<file path="src/rtl/subleq_mem_if.sv">
// Bus bundle between a SUBLEQ CPU/program loader and the shared 256x8 memory.
// The slave modport is the memory side; the master modport drives it.
interface subleq_mem_if;
  logic [7:0] i_raddr;
  logic [7:0] o_rdata;
  logic [7:0] i_waddr;
  logic [7:0] i_wdata;
  logic       i_we;
  logic       i_ld_start;
  logic       i_run;
  logic       i_ld_valid;
  logic [7:0] i_ld_data;
  logic       i_ld_last;
  logic       o_ld_ready;
  logic [8:0] o_ld_count;
  logic       o_cpu_rstn;

  modport slave (
    input  i_raddr, i_waddr, i_wdata, i_we, i_ld_start, i_run,
           i_ld_valid, i_ld_data, i_ld_last,
    output o_rdata, o_ld_ready, o_ld_count, o_cpu_rstn
  );

  modport master (
    output i_raddr, i_waddr, i_wdata, i_we, i_ld_start, i_run,
           i_ld_valid, i_ld_data, i_ld_last,
    input  o_rdata, o_ld_ready, o_ld_count, o_cpu_rstn
  );
endinterface

</file>
<file path="src/rtl/subleq_mem.sv">
// 256x8 program/data memory for a SUBLEQ core with a streaming program loader
// and a HALT/LOAD/RUN sequencer that holds the CPU in reset outside RUN.
//
// state | meaning
// HALT  | idle after reset; CPU held in reset, memory readable
// LOAD  | loader streams bytes into mem[ptr]; CPU held in reset
// RUN   | CPU released; CPU write port enabled
module subleq_mem (
  input  logic          i_clk,
  input  logic          i_rst,
  subleq_mem_if.slave   bus
);

  // One-hot so each status output is a plain flop bit.
  typedef enum logic [2:0] {
    ST_HALT = 3'b001,
    ST_LOAD = 3'b010,
    ST_RUN  = 3'b100
  } state_e;

  state_e     state_q, state_d;
  logic [7:0] ptr_q, ptr_d;
  logic [8:0] cnt_q, cnt_d;
  logic [7:0] rdata_q;
  logic [7:0] mem_q [256];

  logic       ld_xfer;
  logic       cpu_wr;
  logic       mem_we;
  logic [7:0] mem_waddr;
  logic [7:0] mem_wdata;

  assign ld_xfer = (state_q == ST_LOAD) && bus.i_ld_valid;
  assign cpu_wr  = (state_q == ST_RUN) && bus.i_we;

  always_ff @(posedge i_clk) begin
    if (i_rst) begin
      state_q <= ST_HALT;
      ptr_q   <= 8'h00;
      cnt_q   <= 9'd0;
    end else begin
      state_q <= state_d;
      ptr_q   <= ptr_d;
      cnt_q   <= cnt_d;
    end
  end

  always_comb begin
    state_d = state_q;
    ptr_d   = ptr_q;
    cnt_d   = cnt_q;
    case (state_q)
      ST_HALT: begin
        if (bus.i_ld_start) begin
          state_d = ST_LOAD;
          ptr_d   = 8'h00;
          cnt_d   = 9'd0;
        end else if (bus.i_run) begin
          state_d = ST_RUN;
        end
      end
      ST_LOAD: begin
        if (ld_xfer) begin
          ptr_d = ptr_q + 8'd1;
          cnt_d = cnt_q + 9'd1;
          // A full 256-byte image ends the load even without a last marker.
          if (bus.i_ld_last || (ptr_q == 8'hFF)) state_d = ST_RUN;
        end
      end
      ST_RUN: begin
        if (bus.i_ld_start) begin
          state_d = ST_LOAD;
          ptr_d   = 8'h00;
          cnt_d   = 9'd0;
        end
      end
      default: state_d = ST_HALT;
    endcase
  end

  always_comb begin
    bus.o_ld_ready = state_q[1];
    bus.o_cpu_rstn = state_q[2];
    bus.o_ld_count = cnt_q;
    bus.o_rdata    = rdata_q;
  end

  // Loader and CPU writes are mutually exclusive by state, so one port suffices.
  assign mem_we    = !i_rst && (ld_xfer || cpu_wr);
  assign mem_waddr = ld_xfer ? ptr_q : bus.i_waddr;
  assign mem_wdata = ld_xfer ? bus.i_ld_data : bus.i_wdata;

  always_ff @(posedge i_clk) begin
    if (mem_we) mem_q[mem_waddr] <= mem_wdata;
  end

  always_ff @(posedge i_clk) begin
    if (i_rst) rdata_q <= 8'h00;
    else       rdata_q <= mem_q[bus.i_raddr];
  end

endmodule

</file>
<file path="src/flat_wrapper.sv">
// flat-port wrapper written by rule: the top's interface ports become plain ports
module subleq_mem_flat 
  (i_clk, i_rst, bus_i_raddr, bus_i_waddr, bus_i_wdata, bus_i_we, bus_i_ld_start, bus_i_run, bus_i_ld_valid, bus_i_ld_data, bus_i_ld_last, bus_o_rdata, bus_o_ld_ready, bus_o_ld_count, bus_o_cpu_rstn);
  subleq_mem_if bus_i ();
  input  logic i_clk;
  input  logic i_rst;
  input wire logic [$bits(bus_i.i_raddr)-1:0] bus_i_raddr;
  input wire logic [$bits(bus_i.i_waddr)-1:0] bus_i_waddr;
  input wire logic [$bits(bus_i.i_wdata)-1:0] bus_i_wdata;
  input wire logic [$bits(bus_i.i_we)-1:0] bus_i_we;
  input wire logic [$bits(bus_i.i_ld_start)-1:0] bus_i_ld_start;
  input wire logic [$bits(bus_i.i_run)-1:0] bus_i_run;
  input wire logic [$bits(bus_i.i_ld_valid)-1:0] bus_i_ld_valid;
  input wire logic [$bits(bus_i.i_ld_data)-1:0] bus_i_ld_data;
  input wire logic [$bits(bus_i.i_ld_last)-1:0] bus_i_ld_last;
  output wire logic [$bits(bus_i.o_rdata)-1:0] bus_o_rdata;
  output wire logic [$bits(bus_i.o_ld_ready)-1:0] bus_o_ld_ready;
  output wire logic [$bits(bus_i.o_ld_count)-1:0] bus_o_ld_count;
  output wire logic [$bits(bus_i.o_cpu_rstn)-1:0] bus_o_cpu_rstn;
  assign bus_i.i_raddr = bus_i_raddr;
  assign bus_i.i_waddr = bus_i_waddr;
  assign bus_i.i_wdata = bus_i_wdata;
  assign bus_i.i_we = bus_i_we;
  assign bus_i.i_ld_start = bus_i_ld_start;
  assign bus_i.i_run = bus_i_run;
  assign bus_i.i_ld_valid = bus_i_ld_valid;
  assign bus_i.i_ld_data = bus_i_ld_data;
  assign bus_i.i_ld_last = bus_i_ld_last;
  assign bus_o_rdata = bus_i.o_rdata;
  assign bus_o_ld_ready = bus_i.o_ld_ready;
  assign bus_o_ld_count = bus_i.o_ld_count;
  assign bus_o_cpu_rstn = bus_i.o_cpu_rstn;
  subleq_mem u_core (.i_clk(i_clk), .i_rst(i_rst), .bus(bus_i));
endmodule
</file>
<file path="config.mk">
export PLATFORM = asap7
export DESIGN_NAME = subleq_mem_flat
export DESIGN_NICKNAME = d
export VERILOG_FILES = /design/src/rtl/subleq_mem_if.sv /design/src/rtl/subleq_mem.sv /design/src/flat_wrapper.sv
export SDC_FILE = /design/constraint.sdc
export NUM_CORES = 2
export LEC_CHECK = 0
export ABC_AREA = 1
export ABC_CLOCK_PERIOD_IN_PS = 310
export BUFFER_PORTS_ARGS = -buffer_cell BUFx2_ASAP7_75t_R
export CORE_MARGIN = 1.5
export CORE_UTILIZATION = 60
export CORNER = BC
export DETAILED_ROUTE_END_ITERATION = 10
export PLACE_DENSITY = 0.75
export SETUP_SLACK_MARGIN = 5.0
export SYNTH_ARGS = -nofsm -noshare
export SYNTH_HDL_FRONTEND = slang
export SYNTH_SLANG_ARGS = --single-unit
</file>
<file path="constraint.sdc">
# times in ps, capacitances in fF
create_clock -name i_clk -period 310 [get_ports i_clk]
set_input_delay 46.5 -clock i_clk [delete_from_list [all_inputs] [get_ports i_clk]]
set_output_delay 46.5 -clock i_clk [all_outputs]
set_load 5 [all_outputs]
</file>
==> impl_metrics.json <==
{
  "multi_input_area_um2": 848,
  "clockBufferDepth": 3,
  "start_util_pct": 60.4,
  "syn_area_per_cell_um2": 0.127,
  "drc": 0,
  "clk_latency_ps": 91,
  "worst_path_max_delay_cell": "DFFHQNx1",
  "die_area_mm2": 0.00295,
  "antenna_cells": 0,
  "holdCritPathClass": "in2reg",
  "cellLeakagePower_uw": 1.28,
  "drt-vias-per-instance": 8.31,
  "cpPeakStageDelay_ps": 47,
  "die_y_um": 54.3,
  "clock-sinks": 2076,
  "critPathKind": "reg2reg",
  "violations": "setup timing",
  "vias": 115000,
  "grt_max_degree": 63,
  "hold_viol": 0,
  "num-fill-cells": 12600,
  "avgRoutedWirePerCell_um": 2.89,
  "fin_crit_sh_pct": 104,
  "slew_headroom_pct": 43.4,
  "synthCells": 12400,
  "stdcell_area_mm2": 0.00178,
  "core-area_mm2": 0.00262,
  "wirelength_um": 39900,
  "drtAntennaViolNets": 0,
  "slew_violations": 0,
  "most-common-layout-cells": "OAI21x1 (2971), DFFHQNx1 (2076), AO21x1 (1755)",
  "drive_gt1_share_pct": 19.6,
  "dp_slack_ps": -11.9,
  "num_rows": 189,
  "gr-total-overflow": 0,
  "fin_ws_ps": -13.5,
  "m2Wirelength_um": 13300,
  "final_util_pct": 68.0,
  "cts_tree": "done",
  "clockRootBuffer": "BUFx16f",
  "crit_path_end_kind": "register",
  "portBuffers": 57,
  "cp_max_fo": 22,
  "dr.pass1.iters": 6,
  "seqCellArea_um2": 605,
  "setup_viol": 738,
  "synth.cell_area_mm2": 0.00158,
  "grt_pass1_vias": 100000,
  "nets": 13200,
  "tightestPinTransition_ps": 181,
  "cts_buffers": 107,
  "cts.clk_slew.worst_paths_ps": 16,
  "ios": 58,
  "async_flop_share_pct": 0,
  "h-tree-depth": 3,
  "post-route-min-period_ps": 323,
  "rsz0062_at_grt": "true",
  "syn_nets": 12500,
  "critical_path_buf_inv_count": 5,
  "hpwlAfterDp_um": 27700,
  "gp_congestion": 0.611,
  "cp_data_arrival_time_ps": 396,
  "maxCapViolCount": 0,
  "seq_area_frac_synth_pct": 38.3,
  "wl_m4_um": 5080,
  "ys_ff_latch": 2076,
  "yosysWarnings": 1,
  "synth_cell_types": 33,
  "gr-usage-all-layers_pct": 15.3,
  "outcome": "finished with violations",
  "dpl_cell_area_mm2": 0.00165,
  "final_common_cell": "OAI21x1",
  "critPathMostFrequentCell": "BUFx6f",
  "p_per_area_mw_per_mm2": 12700,
  "clock_skew_ps": 13.6,
  "syn_to_final_growth_pct": 12.5,
  "crit_family": "buffers and inverters",
  "m3WireLength_um": 20500,
  "drtIter0Drc": 2114,
  "cp_cell_sequence": "INVx4, AND3x4, NAND2x2, BUFx3, AND2x2, AOI21x1, BUFx2, BUFx6f, BUFx6f, OAI21x1",
  "startpoint_type": "register",
  "clock.fmax_mhz": 3090,
  "synthFlopType": "DFFHQNx1",
  "die_w_um": 54.3,
  "ir_worst_vdd_v": 0.0103,
  "crit_required_ps": 382,
  "grt_pass1_wl_um": 57700
}
## metal layers
metal  up-vias  GRT usage [%]  part of all wire, %
M7           -         0.0353                0.028
M6           4         0.0249                0.045
M5          12           2.25                  2.2
M4         568           2.64                   13
M3        7757           33.0                   52
M2       64100           35.9                   33
M1       42300              -                    -
## synthesized netlist by cell type, types with 16 or more instances
library cell,instances,share of area [%]
OR2x2,16,0.088
BUFx4,35,0.23
NOR2x1,951,5.3
DFFHQNx1,2076,38
AND3x1,64,0.35
BUFx6f,35,0.32
AOI211x1,128,1.4
BUFx2,820,3.8
NOR2x2,18,0.17
BUFx5,16,0.12
NAND2x1,1413,7.8
BUFx4f,24,0.18
INVx1,1072,3.0
AOI21x1,325,2.4
OA21x2,251,1.6
AO21x1,1755,9.7
BUFx3,171,0.95
NAND2x2,185,1.7
OAI21x1,2971,22
AND2x2,34,0.19
## repair_timing
item	4_1_cts	5_1_grt
setup buffers	153	214
endpoints found under the setup margin	1732	1465
pin swaps	53	119
gates resized for setup	115	313
hold endpoints to repair	87	0
hold buffers	40	0
gates cloned	18	45
## power by group
part	total [uW]	internal, uW	leakage [uW]	switching (uW)
clock network	9350	5520	0.0608	3830
registers	10300	10200	0.298	57.2
logic	2970	999	0.917	1970
## path summary, 6_finish.rpt
kind / startpoint / depth (start not counted) / endpoint / slack [ps]
max: u_core.state_q[1] / 10 / u_core.mem_q[30][0] / -13
min: bus_i_ld_data[4] / 5 / u_core.mem_q[157][4] / 12
max reg2reg: u_core.state_q[1] / 10 / u_core.mem_q[30][0] / -13
min reg2reg: u_core.mem_q[54][7] / 2 / u_core.mem_q[54][7] / 43
## per-stage QoR
| step | hold WS, ps | cells | setup TNS [ps] | power, uW |
|---|---|---|---|---|
| 3_3_place_gp | 42.3 | 13100 | -1606 | 13500 |
| 5_1_grt | 5.44 | 13800 | -4935 | 23000 |
| 6_report | 11.9 | 13800 | -3144 | 22600 |
| 2_1_floorplan | 41.3 | 12400 | 0 | 12900 |
| 3_5_place_dp | 42.3 | 13100 | -1817 | 13500 |
| 4_1_cts | 0.620 | 13500 | 0 | 22600 |
## state kept, by name, indices dropped and copies added, names as in the netlist
name and count:
u_core.mem_q 2048, u_core.bus.o_ld_count 9, u_core.bus.o_rdata 8, u_core.ptr_q 8
u_core.state_q 3
## final cells by class
type	instances	share of cell area (%)
repair buffers	1707	11.3
clock inverters	35	0.301
well taps	569	0.932
flip-flops and latches	2076	34.0
inverters	1080	2.68
clock buffers	166	3.17
multi-input cells	8165	47.6
## worst reg2reg max path: cells and delay by family (launching register included)
| kind | cells | stage delay, ps |
|---|---|---|
| AND/OR/NAND/NOR | 3 | 68 |
| buffers and inverters | 5 | 164 |
| AO/OA/AOI/OAI | 2 | 27 |
| flip-flops | 1 | 47 |
## cell families after synthesis
kind of cell | after synthesis | share of synthesized area [%]
AO/OA/AOI/OAI | 5457 | 37.3
AND/OR/NAND/NOR | 2695 | 15.7
buffers and inverters | 2191 | 8.74
flip-flops | 2076 | 38.3
No activity file was read; power rests on OpenSTA's default activity.
